**src/rtl/i2c_sensor_master_if.sv**
```systemverilog
// Controller request/response and open-drain pad signals of the single-byte I2C sensor master.
interface i2c_sensor_master_if;
  logic       start;
  logic       mode;
  logic [6:0] sensorAddr;
  logic [7:0] writeVal;
  logic [7:0] readVal;
  logic       dataRdy;
  logic       busy;
  logic       ack_err;
  logic       scl;
  logic       sda_oe;
  logic       sda_in;

  modport master (
    input  start, mode, sensorAddr, writeVal, sda_in,
    output readVal, dataRdy, busy, ack_err, scl, sda_oe
  );

  modport slave (
    output start, mode, sensorAddr, writeVal, sda_in,
    input  readVal, dataRdy, busy, ack_err, scl, sda_oe
  );
endinterface

```
**src/rtl/i2c_sensor_master.sv**
```systemverilog
// Single-byte I2C master: one address byte, then one data byte written or read, quarter-bit timed.
// SCL and SDA enable are computed from the next state and registered, so the pads never glitch.
module i2c_sensor_master #(
  parameter int CLK_DIV = 4
) (
  input  logic                       clock,
  input  logic                       rst_n,
  i2c_sensor_master_if.master        bus
);

  typedef enum logic [3:0] {
    IDLE, START, ADDR, ACK1, WDATA, RDATA, ACK2, STOP, DONE
  } state_t;

  localparam logic [7:0] DIV_MAX = 8'(CLK_DIV - 1);

  state_t     state, state_d;
  logic [7:0] div_cnt, div_d;
  logic [1:0] quarter, quarter_d;
  logic [2:0] bit_cnt, bit_d;
  logic [7:0] addr_byte;   // {sensorAddr, mode}; bit 0 doubles as the latched direction
  logic [7:0] wdata;
  logic [7:0] shift;
  logic       scl_d, sda_oe_d;
  logic       quarter_tick, bit_end, sample_pt;

  assign quarter_tick = (div_cnt == DIV_MAX);
  assign bit_end      = quarter_tick && (quarter == 2'd3);
  assign sample_pt    = quarter_tick && (quarter == 2'd2);

  // NOTE: sequential state uses non-blocking assignments so every register sees pre-edge values.
  always_ff @(posedge clock or negedge rst_n) begin
    if (!rst_n) begin
      state   <= IDLE;
      div_cnt <= '0;
      quarter <= '0;
      bit_cnt <= '0;
    end else begin
      state   <= state_d;
      div_cnt <= div_d;
      quarter <= quarter_d;
      bit_cnt <= bit_d;
    end
  end

  // NOTE: every combinational output is defaulted first, so no path can infer a latch.
  always_comb begin
    state_d   = state;
    div_d     = div_cnt;
    quarter_d = quarter;
    bit_d     = bit_cnt;
    case (state)
      IDLE: begin
        if (bus.start) begin
          state_d   = START;
          div_d     = '0;
          quarter_d = '0;
        end
      end
      DONE: state_d = IDLE;
      default: begin
        if (quarter_tick) begin
          div_d     = '0;
          quarter_d = quarter + 2'd1;
        end else begin
          div_d = div_cnt + 8'd1;
        end
        if (bit_end) begin
          case (state)
            START: begin
              state_d = ADDR;
              bit_d   = 3'd7;
            end
            ADDR: begin
              if (bit_cnt == 3'd0) state_d = ACK1;
              else                 bit_d   = bit_cnt - 3'd1;
            end
            ACK1: begin
              // ack_err was set at the q2 sample of this slot on a NACK
              if (ack_err_q()) begin
                state_d = STOP;
              end else begin
                state_d = addr_byte[0] ? RDATA : WDATA;
                bit_d   = 3'd7;
              end
            end
            WDATA, RDATA: begin
              if (bit_cnt == 3'd0) state_d = ACK2;
              else                 bit_d   = bit_cnt - 3'd1;
            end
            ACK2:    state_d = STOP;
            STOP:    state_d = DONE;
            default: state_d = IDLE;
          endcase
        end
      end
    endcase
  end

  function automatic logic ack_err_q();
    return bus.ack_err;
  endfunction

  // Pad levels for the cycle we are about to enter.
  always_comb begin
    scl_d    = 1'b1;
    sda_oe_d = 1'b0;
    case (state_d)
      START: begin
        scl_d    = ~quarter_d[1];
        sda_oe_d = (quarter_d != 2'd0);
      end
      ADDR: begin
        scl_d    = quarter_d[0] ^ quarter_d[1];
        sda_oe_d = ~addr_byte[bit_d];
      end
      WDATA: begin
        scl_d    = quarter_d[0] ^ quarter_d[1];
        sda_oe_d = ~wdata[bit_d];
      end
      ACK1, RDATA, ACK2: begin
        scl_d    = quarter_d[0] ^ quarter_d[1];
        sda_oe_d = 1'b0;
      end
      STOP: begin
        scl_d    = (quarter_d != 2'd0);
        sda_oe_d = ~quarter_d[1];
      end
      default: begin
        scl_d    = 1'b1;
        sda_oe_d = 1'b0;
      end
    endcase
  end

  // NOTE: the latched request and shift register are reset too; they are a few flops, not a memory.
  always_ff @(posedge clock or negedge rst_n) begin
    if (!rst_n) begin
      bus.scl     <= 1'b1;
      bus.sda_oe  <= 1'b0;
      bus.busy    <= 1'b0;
      bus.dataRdy <= 1'b0;
      bus.ack_err <= 1'b0;
      bus.readVal <= 8'h00;
      addr_byte   <= 8'h00;
      wdata       <= 8'h00;
      shift       <= 8'h00;
    end else begin
      bus.scl     <= scl_d;
      bus.sda_oe  <= sda_oe_d;
      bus.busy    <= (state_d != IDLE);
      bus.dataRdy <= (state_d == DONE);
      if (state == IDLE && bus.start) begin
        addr_byte   <= {bus.sensorAddr, bus.mode};
        wdata       <= bus.writeVal;
        bus.ack_err <= 1'b0;
      end
      if (sample_pt) begin
        case (state)
          ACK1:    if (bus.sda_in) bus.ack_err <= 1'b1;
          ACK2:    if (!addr_byte[0] && bus.sda_in) bus.ack_err <= 1'b1;
          RDATA:   shift <= {shift[6:0], bus.sda_in};
          default: ;
        endcase
      end
      if (state == STOP && state_d == DONE && addr_byte[0] && !bus.ack_err) begin
        bus.readVal <= shift;
      end
    end
  end

endmodule

```
**src/flat_wrapper.sv**
```systemverilog
// flat-port wrapper written by rule: the top's interface ports become plain ports
module i2c_sensor_master_flat 
#(
  parameter int CLK_DIV = 4
)
  (clock, rst_n, bus_start, bus_mode, bus_sensorAddr, bus_writeVal, bus_sda_in, bus_readVal, bus_dataRdy, bus_busy, bus_ack_err, bus_scl, bus_sda_oe);
  i2c_sensor_master_if bus_i ();
  input  logic clock;
  input  logic rst_n;
  input wire logic [$bits(bus_i.start)-1:0] bus_start;
  input wire logic [$bits(bus_i.mode)-1:0] bus_mode;
  input wire logic [$bits(bus_i.sensorAddr)-1:0] bus_sensorAddr;
  input wire logic [$bits(bus_i.writeVal)-1:0] bus_writeVal;
  input wire logic [$bits(bus_i.sda_in)-1:0] bus_sda_in;
  output wire logic [$bits(bus_i.readVal)-1:0] bus_readVal;
  output wire logic [$bits(bus_i.dataRdy)-1:0] bus_dataRdy;
  output wire logic [$bits(bus_i.busy)-1:0] bus_busy;
  output wire logic [$bits(bus_i.ack_err)-1:0] bus_ack_err;
  output wire logic [$bits(bus_i.scl)-1:0] bus_scl;
  output wire logic [$bits(bus_i.sda_oe)-1:0] bus_sda_oe;
  assign bus_i.start = bus_start;
  assign bus_i.mode = bus_mode;
  assign bus_i.sensorAddr = bus_sensorAddr;
  assign bus_i.writeVal = bus_writeVal;
  assign bus_i.sda_in = bus_sda_in;
  assign bus_readVal = bus_i.readVal;
  assign bus_dataRdy = bus_i.dataRdy;
  assign bus_busy = bus_i.busy;
  assign bus_ack_err = bus_i.ack_err;
  assign bus_scl = bus_i.scl;
  assign bus_sda_oe = bus_i.sda_oe;
  i2c_sensor_master #(.CLK_DIV(CLK_DIV)) u_core (.clock(clock), .rst_n(rst_n), .bus(bus_i));
endmodule
```
**config.mk**
```make
export PLATFORM = asap7
export DESIGN_NAME = i2c_sensor_master_flat
export DESIGN_NICKNAME = d
export VERILOG_FILES = /design/src/rtl/i2c_sensor_master_if.sv /design/src/rtl/i2c_sensor_master.sv /design/src/flat_wrapper.sv
export SDC_FILE = /design/constraint.sdc
export NUM_CORES = 1
export LEC_CHECK = 0
export BUFFER_PORTS_ARGS = -buffer_cell BUFx2_ASAP7_75t_R
export CORE_MARGIN = 1.2
export CORE_UTILIZATION = 45
export CORNER = WC
export CTS_BUF_LIST = BUFx2_ASAP7_75t_R
export CTS_CLUSTER_DIAMETER = 8
export DETAILED_ROUTE_END_ITERATION = 16
export PLACE_DENSITY = 0.63
export SLEW_MARGIN = 10
export SYNTH_ARGS = -nofsm -noshare
export SYNTH_HDL_FRONTEND = slang
export SYNTH_SLANG_ARGS = --single-unit
```
**constraint.sdc**
```tcl
# times in ps, capacitances in fF
create_clock -name clock -period 625 [get_ports clock]
set_clock_uncertainty 5 [all_clocks]
set_input_delay 125 -clock clock [delete_from_list [all_inputs] [get_ports clock]]
set_output_delay 125 -clock clock [all_outputs]
set_load 5 [all_outputs]
```
# --- Word level (Yosys, flattened, before mapping) ---
# Cells that the tools add are included.
op_classes:
  n_addsub: 3
  multipliers: 0
  div: 0
  order_cmp: 1
  n_eq_ne: 20
  n_shift: 0
  mux: 30
  n_bitwise: 5
  reduce_logical: 19
op_table:
  columns: ["cell", "n"]
  rows:
  - ["equality test 4 x 3 -> 1 bit, second input constant", 8]
  - ["case mux 4 bit (6 select lines)", 1]
  - ["two-way mux 4 bit", 5]
  - ["equality test 4 x 2 -> 1 bit, second input constant", 4]
  - ["two-way mux 8 bit", 2]
  - ["case mux 8 bit (2 select lines)", 1]
  - ["two-way mux 3 bit", 4]
  - ["case mux 3 bit (3 select lines)", 1]
  - ["adder 8 x 1 -> 8 bit, second input constant", 1]
  - ["equality test 4 x 1 -> 1 bit, second input constant", 2]
  - ["equality test 4 bit, second input constant", 2]
  - ["equality test 8 x 2 -> 1 bit, second input constant", 1]
  - ["case mux 4 bit (2 select lines)", 1]
  - ["logical AND 1 bit", 7]
  - ["two-way mux 1 bit", 7]
  - ["binary-select mux 1 bit (select 3 bit)", 2]
  - ["OR reduction 5 bit", 1]
  - ["equality test 2 bit, second input constant", 2]
  - ["logical NOT 4 bit", 1]
  - ["< comparator 3 x 4 -> 1 bit, second input constant", 1]
  - ["two-way mux 2 bit", 2]
  - ["NOT 1 bit", 4]
  - ["case mux 1 bit (4 select lines)", 1]
  - ["case mux 2 bit (2 select lines)", 1]
  - ["13 further kinds", 16]
word_totals:
  reg_bits: 54
  latchBits: 0
  mem_bits_rw: 0
  romBits: 0
  input_bits: 20
  out_inout_bits: 13
  mem_count: 0

# --- Logic depth before layout (Yosys ltp) ---
# Gate-level depths: netlist of the first run.
logic_depth:
  word_depth: 9
  ltp_mapped: 10

# --- Worst setup path after synthesis of the first run ---
# OpenSTA, ideal clock, no wires.
synth_timing:
  path_type: "reg2reg"
  start: "reg u_core.div_cnt[4]"
  end: "reg u_core.bus.sda_oe (netlist name)"
  setup_ps: 13.0
  arrival_time_ps: 564.4
  setup_slack_ps: 42.6
  path_stages_with_launch: 11
  cell_sequence: "DFFASRHQNx1 -> AND5x2 -> AND5x2 -> AND2x4 -> AO32x1 -> BUFx6f -> INVx6 -> OA211x2 -> OR5x1 -> OA31x2 -> AO221x1"
synth_between:
  elab_chain_cells: 8
  elab_cells_between_ends: 21
  cone_classes: "eq/ne (5); mux (11); bitwise (3); reduce/logical (2)"
synth_rtl:
  columns: ["element", "line", "text"]
  rows:
  - ["from (decl)", "i2c_sensor_master.sv:18", "logic [7:0] div_cnt, div_d;"]
  - ["from (signal assigned)", "i2c_sensor_master.sv:40", "div_cnt <= div_d;"]
  - ["equality test 8 x 2 -> 1 bit (*)", "i2c_sensor_master.sv:27", "assign quarter_tick = (div_cnt == DIV_MAX);"]
  - ["logical AND 1 bit (*)", "i2c_sensor_master.sv:28", "assign bit_end = quarter_tick && (quarter == 2'd3);"]
  - ["two-way mux 3 bit (*)", "i2c_sensor_master.sv:68", "if (bit_end) begin"]
  - ["two-way mux 3 bit (*)", "i2c_sensor_master.sv:52", "case (state)"]
  - ["net u_core.bit_d[0]", "i2c_sensor_master.sv:20", "logic [2:0] bit_cnt, bit_d;"]
  - ["binary-select mux 1 bit (select 3 bit) (on tied branches)", "i2c_sensor_master.sv:119, i2c_sensor_master.sv:115", null]
  - ["two-way mux 1 bit (on tied branches)", "i2c_sensor_master.sv:119, i2c_sensor_master.sv:115", null]
  - ["NOT 1 bit (on tied branches)", "i2c_sensor_master.sv:119, i2c_sensor_master.sv:115", null]
  - ["case mux 1 bit (4 select lines) (*)", "i2c_sensor_master.sv:108", "case (state_d)"]
  - ["net u_core.sda_oe_d", "i2c_sensor_master.sv:24", "logic scl_d, sda_oe_d;"]
# Mark *: on every way through the listed nets, which the timed path passes. The rest lies on a longest branch. The select of a mux whose other input is x is not followed.
# A chain may end at the register's enable or synchronous reset.

# --- Final worst setup path of the first run ---
layout_timing:
  start: "reg u_core.div_cnt[3]"
  end: "reg u_core.bus.sda_oe (netlist name)"
layout_between:
  elab_chain_cells: 8
  elab_cells_between_ends: 21
  cone_classes: "eq/ne (5); mux (11); bitwise (3); reduce/logical (2)"
layout_rtl:
  columns: ["element", "line"]
  rows:
  - ["equality test 8 x 2 -> 1 bit (*)", "i2c_sensor_master.sv:27"]
  - ["logical AND 1 bit (*)", "i2c_sensor_master.sv:28"]
  - ["two-way mux 3 bit (*)", "i2c_sensor_master.sv:68"]
  - ["two-way mux 3 bit (*)", "i2c_sensor_master.sv:52"]
  - ["net u_core.bit_d[0]", "i2c_sensor_master.sv:20"]
  - ["binary-select mux 1 bit (select 3 bit) (on tied branches)", "i2c_sensor_master.sv:119, i2c_sensor_master.sv:115"]
  - ["two-way mux 1 bit (on tied branches)", "i2c_sensor_master.sv:119, i2c_sensor_master.sv:115"]
  - ["NOT 1 bit (on tied branches)", "i2c_sensor_master.sv:119, i2c_sensor_master.sv:115"]
  - ["case mux 1 bit (4 select lines) (*)", "i2c_sensor_master.sv:108"]
  - ["net u_core.sda_oe_d", "i2c_sensor_master.sv:24"]
# Marks and branches as above.

==> results.tsv, run 1 <==
metric	value	unit
antenna_cells_inserted	0	
postSynthCellCount	306	
synth.area.top_cells	DFFASRHQNx1, AO21x1, NOR2x1	
drt-vias-per-instance	6.64	
worst_skew_pair_latency	91	ps
synth_largest_area_cell	DFFASRHQNx1	
fin_util	0.560	
fill_cells	517	
first_iter_violations	115	
grt.overflow.total	0	
p_leak	608	nW
finalSetupViolCount	0	
ctsHoldBuffers	0	
fin_nets	427	
dieHeight	12.3	um
final_cell_count_no_fill	478	
status	finished clean	
rsz0062_at_grt	no	
worst_setup_path_start_kind	register	
clockBufferDepth	2	
die_w	12.3	um
clock_tree_from_tritoncts	done	
m2Wirelength	331	um
synth.ff_latch_count	54	
average_wire_per_cell_in_the_routed_design	1.71	um
grt_pass1_wl	1360	um
placeableCoreArea	92.4	sq um
commonest_non_fill_non_tap_cell_in_the_layout	BUFx2	
cts.root.buffer_cell	BUFx2	
floorplan.initialDensity	0.473	
dr_wl_m3	390	um
layout.cells.most_common_list	BUFx2, DFFASRHQNx1, TIEHIx1, AO21x1, INVx1	
hpwl	623	um
critical_path.max_fanout	7	
grt_start_max_net_pins	31	
period_share	0.981	
final.min_clock_period	613	ps
dieArea	150	sq um
timing.max_cap.violations	0	
grt_use_total	0.0676	
layout-drive-gt1-share	0.304	
synth.lib_cells_used.distinct	31	
wl_m4	75	um
sequential_area_share_after_synthesis	0.468	
via_count	3174	
h-tree-depth	2	
placed_instance_count	468	
gpl.final_weighted_congestion	0.598	
clock_transition_at_the_registers_of_the_reported_paths	79	ps
cts_inserted_buffers	5	
slew_headroom	0.448	
finalHoldViolCount	0	
crit_type	reg -> reg	
pwr_density_cell	1790	mW/mm^2
fmax	1630	MHz
floorplan.io_pins	33	
post-route-drc-count	0	
worstSetupEndpointType	register	
netlist.area_leader.share	0.468	
synth-warning-count	1	
timing.critical_path.arrival	694	ps
place.port_buffers	32	
cp_data_required_time	706	ps
totalWireLength	815	um
row_count	35	
drt_pass1_iterations	4	
worst_pin_slew	177	ps
final_antenna_net_count	0	
synth.avg_cell_area	0.143	sq um
worst_vdd_drop	0.925	mV
syn_area	43.7	sq um
timing.hold.worst.class	in -> reg	
grt_pass1_vias	2862	
area_delta_synth_final	18.3	%
setup_total_negative_slack	0	ps
final-max-slew-violation-count	0	
clkSinkCount	54	
-- stage by stage --
step                total power (W)  hold slack (ps)  instance area, sq um  worst slack, ps
floorplan                 0.0000578             77.2                  46.0             42.6
CTS                       0.0000935             41.2                  51.6             11.2
global route              0.0000964             37.0                  51.7            0.911
global placement          0.0000612             86.1                  51.0             23.8
detailed placement        0.0000612             86.0                  51.0             15.8
finish                    0.0000923             43.3                  51.7             12.0
-- registers in the layout (all words and copies together) (netlist names) --
| signal | flops |
|---|---|
| u_core.bit_cnt | 3 |
| u_core.bus.scl | 1 |
| u_core.bus.ack_err | 1 |
| u_core.addr_byte | 8 |
| u_core.wdata | 8 |
| u_core.state | 4 |
| u_core.bus.sda_oe | 1 |
| u_core.bus.readVal | 8 |
| u_core.bus.dataRdy | 1 |
| u_core.div_cnt | 8 |
| u_core.quarter | 2 |
| u_core.shift | 8 |
| u_core.bus.busy | 1 |
-- repair_timing --
item	CTS	global route
resized for setup	0	0
setup endpoints to repair	0	1
setup buffers	0	2
-- path summary, 6_finish.rpt --
check / start / endpoint / slack, ps / depth (start not counted)
max reg2reg: u_core.div_cnt[3] / u_core.bus.sda_oe / 12 / 9
max: u_core.div_cnt[3] / u_core.bus.sda_oe / 12 / 9
min: bus_sensorAddr[6] / u_core.addr_byte[7] / 43 / 2
min in group asynchronous: rst_n / u_core.shift[4] / 44 / 1
max in group asynchronous: rst_n / u_core.wdata[4] / 409 / 2
min reg2reg: u_core.shift[6] / u_core.shift[7] / 80 / 1
-- layer usage --
metal,GRT usage,part of all wire,up-vias
M7,0,0,-
M6,0,0,0
M5,0.0140,0.021,0
M4,0.0210,0.092,17
M3,0.133,0.48,178
M2,0.161,0.41,1775
M1,-,-,1204
-- report_power, final --
group	total, W	internal, W	switching, W
Combinational	0.00000621	0.00000178	0.00000395
Sequential	0.0000532	0.0000529	0.000000140
Clock	0.0000330	0.00000806	0.0000249
Total	0.0000923	0.0000628	0.0000290
-- critical path: stages (launching register included) --
cell and delay [ps]:
DFFASRHQNx1 116, AND5x2 75, AND5x2 67, AND2x4 34, AO32x1 73, INVx6 25
OA211x2 60, OR5x1 65, OA31x2 43, AO221x1 44
-- area by class of cell --
class	count	area (sq um)	share of cell area
multi-input combinational	205	20.7	0.399
sequential	54	20.5	0.396
timing repair buffer	54	4.10	0.0792
tie	54	2.36	0.0457
tap	70	2.04	0.0395
inverter	33	1.52	0.0293
clock buffer	5	0.365	0.00705
clock inverter	3	0.204	0.00395
-- cells in the mapped netlist, drive strengths merged --
| library cell | n |
|---|---|
| NAND3 | 2 |
| OA31 | 1 |
| AOI21 | 8 |
| OR4 | 2 |
| NOR2 | 23 |
| OA211 | 11 |
| OA21 | 18 |
| OR3 | 12 |
| AO32 | 3 |
| NOR3 | 1 |
| BUF | 13 |
| XOR2 | 2 |
| AO22 | 1 |
| OR2 | 7 |
| OAI21 | 3 |
| TIEHI | 1 |
| AND2 | 20 |
| DFFASRHQN | 54 |
| AND4 | 6 |
| OR5 | 2 |
| NAND2 | 19 |
| AO21 | 34 |
| AND3 | 18 |
| AO221 | 3 |
| AND5 | 6 |
| AOI211 | 3 |
| INV | 33 |
-- cell families (layout without fill, tap and decap cells) --
family,after synthesis,in the layout,synth area share
DFF,54,54,0.468
buffers and inverters,46,95,0.0580
AOI/OAI and AO/OA,85,85,0.207
other,1,54,0.00100
and+or+nand+nor,118,118,0.259
xor gates and xnor gates,2,2,0.00734
(Power assumes the default switching activity.)
==> run 2, diff against run 1 <==
--- a/config.mk
+++ b/config.mk
@@ -12,7 +12,9 @@
 export CTS_BUF_LIST = BUFx2_ASAP7_75t_R
 export CTS_CLUSTER_DIAMETER = 8
 export DETAILED_ROUTE_END_ITERATION = 16
+export GPL_TIMING_DRIVEN = 0
 export PLACE_DENSITY = 0.63
+export REMOVE_ABC_BUFFERS = 1
 export SLEW_MARGIN = 10
 export SYNTH_ARGS = -nofsm -noshare
 export SYNTH_HDL_FRONTEND = slang
==> run 2 against run 1 <==
  * Critical path depth is the same
  * Power up 5.6%
  * Die area unchanged
  * Worst hold slack lost 20 ps
  * Sequential share of layout area decreased by 0.68 points
  * Non-clock buffer count grew 2
  * Via count shrank 2.3%
  * Routed wire length down 1.8%
  * Critical path type unchanged
  * Critical endpoint unchanged
  * Final cell count up 0.42%
  * First-iteration DRC count down 18%
  * Count of clock-buffer cells in the layout unchanged
==> results.tsv, run 2 (same netlist as run 1, synthesis figures left out) <==
metric	value	unit	change
seqPwrFrac	0.545		-0.031
pwr_density_cell	1850	mW/mm^2	+3.8%
layout-drive-gt1-share	0.317		+0.0132
switching_fraction	0.329		+0.0151
gpl.final_weighted_congestion	0.560		-6.4%
worst_setup_path_start_kind	register		
grt_pass1_wl	1300	um	-3.9%
clock_transition_at_the_registers_of_the_reported_paths	84	ps	+5 ps
h-tree-depth	2		unchanged
fill_cells	518		+0.19%
finalSetupViolCount	0		unchanged
place.port_buffers	32		unchanged
cts_inserted_buffers	5		unchanged
cp_data_required_time	713	ps	+7 ps
slew_headroom	0.353		-0.0951
timing.critical_path.arrival	700	ps	+6 ps
seqCellArea	20.5	sq um	unchanged
grt.overflow.total	0		unchanged
area_delta_synth_final	20.4	%	
timing.hold.worst.class	in -> async		
dieArea	150	sq um	unchanged
grt_use_total	0.0650		-0.00263
final-max-slew-violation-count	0		unchanged
p_leak	625	nW	+2.7%
drt_pass1_iterations	4		unchanged
worst_vdd_drop	1.05	mV	+13%
grt_pass1_vias	2921		+2.1%
crit_type	reg -> reg		
pre_cts_ws	-75.1	ps	-90.9 ps
first_iter_violations	94		-18%
share_comb_of_total_power	0.073		+0.006
clkSinkCount	54		unchanged
finalHoldViolCount	0		unchanged
setup_total_negative_slack	0	ps	unchanged
layout.cells.most_common_list	BUFx2, DFFASRHQNx1, TIEHIx1, AO21x1, INVx1		
worst_skew_pair_latency	93	ps	+2 ps
row_count	35		unchanged
p_total	0.0000975	W	+5.6%
placeableCoreArea	92.4	sq um	unchanged
post-route-drc-count	0		unchanged
floorplan.io_pins	33		unchanged
totalWireLength	800	um	-1.8%
worst_pin_slew	207	ps	+30.4 ps
grt_start_max_net_pins	28		-9.7%
floorplan.initialDensity	0.473		unchanged
fin_util	0.570		+0.00979
timing.max_cap.violations	0		unchanged
average_wire_per_cell_in_the_routed_design	1.67	um	-2.2%
period_share	0.979		-0.00212
die_w	12.3	um	unchanged
fmax	1630	MHz	+0.22%
drt-vias-per-instance	6.46		-2.7%
fin_nets	429		+0.47%
share_clk_of_total_power	0.382		+0.025
worstSetupEndpointType	register		
hpwl	578	um	-7.2%
intPower	0.0000648	W	+3.3%
status	finished clean		
clockBufferDepth	2		unchanged
multi_input_area	20.9	sq um	+0.99%
timing.final.ws_setup	13.3	ps	+1.32 ps
cts.root.buffer_cell	BUFx2		
via_count	3100		-2.3%
clock_tree_from_tritoncts	done		
total_switching_power	0.0000321	W	+11%
critical_path.max_fanout	7		unchanged
dieHeight	12.3	um	unchanged
final_antenna_net_count	0		unchanged
final.min_clock_period	612	ps	-1.32 ps
antenna_cells_inserted	0		unchanged
==> run 2: critical path, cell delays in order, from the launching register on <==
cell and delay (ps):
DFFASRHQNx1 131, BUFx3 45, NAND3x1 18, OA211x2 70, AND2x4 37, AO32x2 73
OA211x2 69, OR5x1 71, OA31x2 46, AO221x1 45
==> run 2: worst paths after layout <==
| kind | start | end | slack [ps] | cells past startpoint |
|---|---|---|---|---|
| min in group clock | bus_writeVal[4] | u_core.wdata[4] | 40 | 2 |
| worst max register to register | u_core.state[2] | u_core.bus.sda_oe | 13 | 9 |
| worst max-delay path | u_core.state[2] | u_core.bus.sda_oe | 13 | 9 |
| max in group asynchronous | rst_n | u_core.bus.scl | 493 | 3 |
| worst min-delay path | rst_n | u_core.div_cnt[5] | 23 | 2 |
| worst min register to register | u_core.shift[2] | u_core.shift[3] | 74 | 1 |
==> run 2: timing repair <==
action,4_1_cts,5_1_grt
hold endpoints to repair,3,0
pin swaps,0,1
setup endpoints to repair,1,1
setup buffers,15,4
gates resized for setup,1,3
hold buffers,1,0
==> run 2: per-layer routing <==
| metal | global-route usage | vias to the layer above | wire (um) |
|---|---|---|---|
| M1 | - | 1208 | - |
| M2 | 0.153 | 1708 | 321 |
| M3 | 0.128 | 161 | 384 |
| M4 | 0.0194 | 23 | 72 |
| M5 | 0.0156 | 0 | 22 |
| M6 | 0 | 0 | 0 |
| M7 | 0 | - | 0 |
==> run 2: metrics by stage <==
step	hold WS, ps	instance area (sq um)	cells
6_report	23.1	52.6	480
5_1_grt	16.6	52.6	480
4_1_cts	22.1	52.1	476
3_5_place_dp	86.9	50.2	452
3_3_place_gp	85.7	49.4	448
2_1_floorplan	77.2	45.0	346
==> run 2: area by class of cell <==
type / count / share of cell area
Sequential cell: 54 / 0.389
Clock buffer: 5 / 0.00693
Inverter: 33 / 0.0291
Clock inverter: 3 / 0.00582
Tie cell: 54 / 0.0449
Timing Repair Buffer: 56 / 0.0889
Multi-Input combinational cell: 205 / 0.397
Tap cell: 70 / 0.0388
==> run 2: power by group through the flow <==
stage | Sequential [W] | Combinational, W | Clock, W
finish | 0.0000532 | 0.00000710 | 0.0000373
floorplan | 0.0000550 | 0.00000277 | 0
global route | 0.0000532 | 0.00000764 | 0.0000398
CTS | 0.0000532 | 0.00000706 | 0.0000379
global placement | 0.0000551 | 0.00000595 | 0
detailed placement | 0.0000550 | 0.00000695 | 0
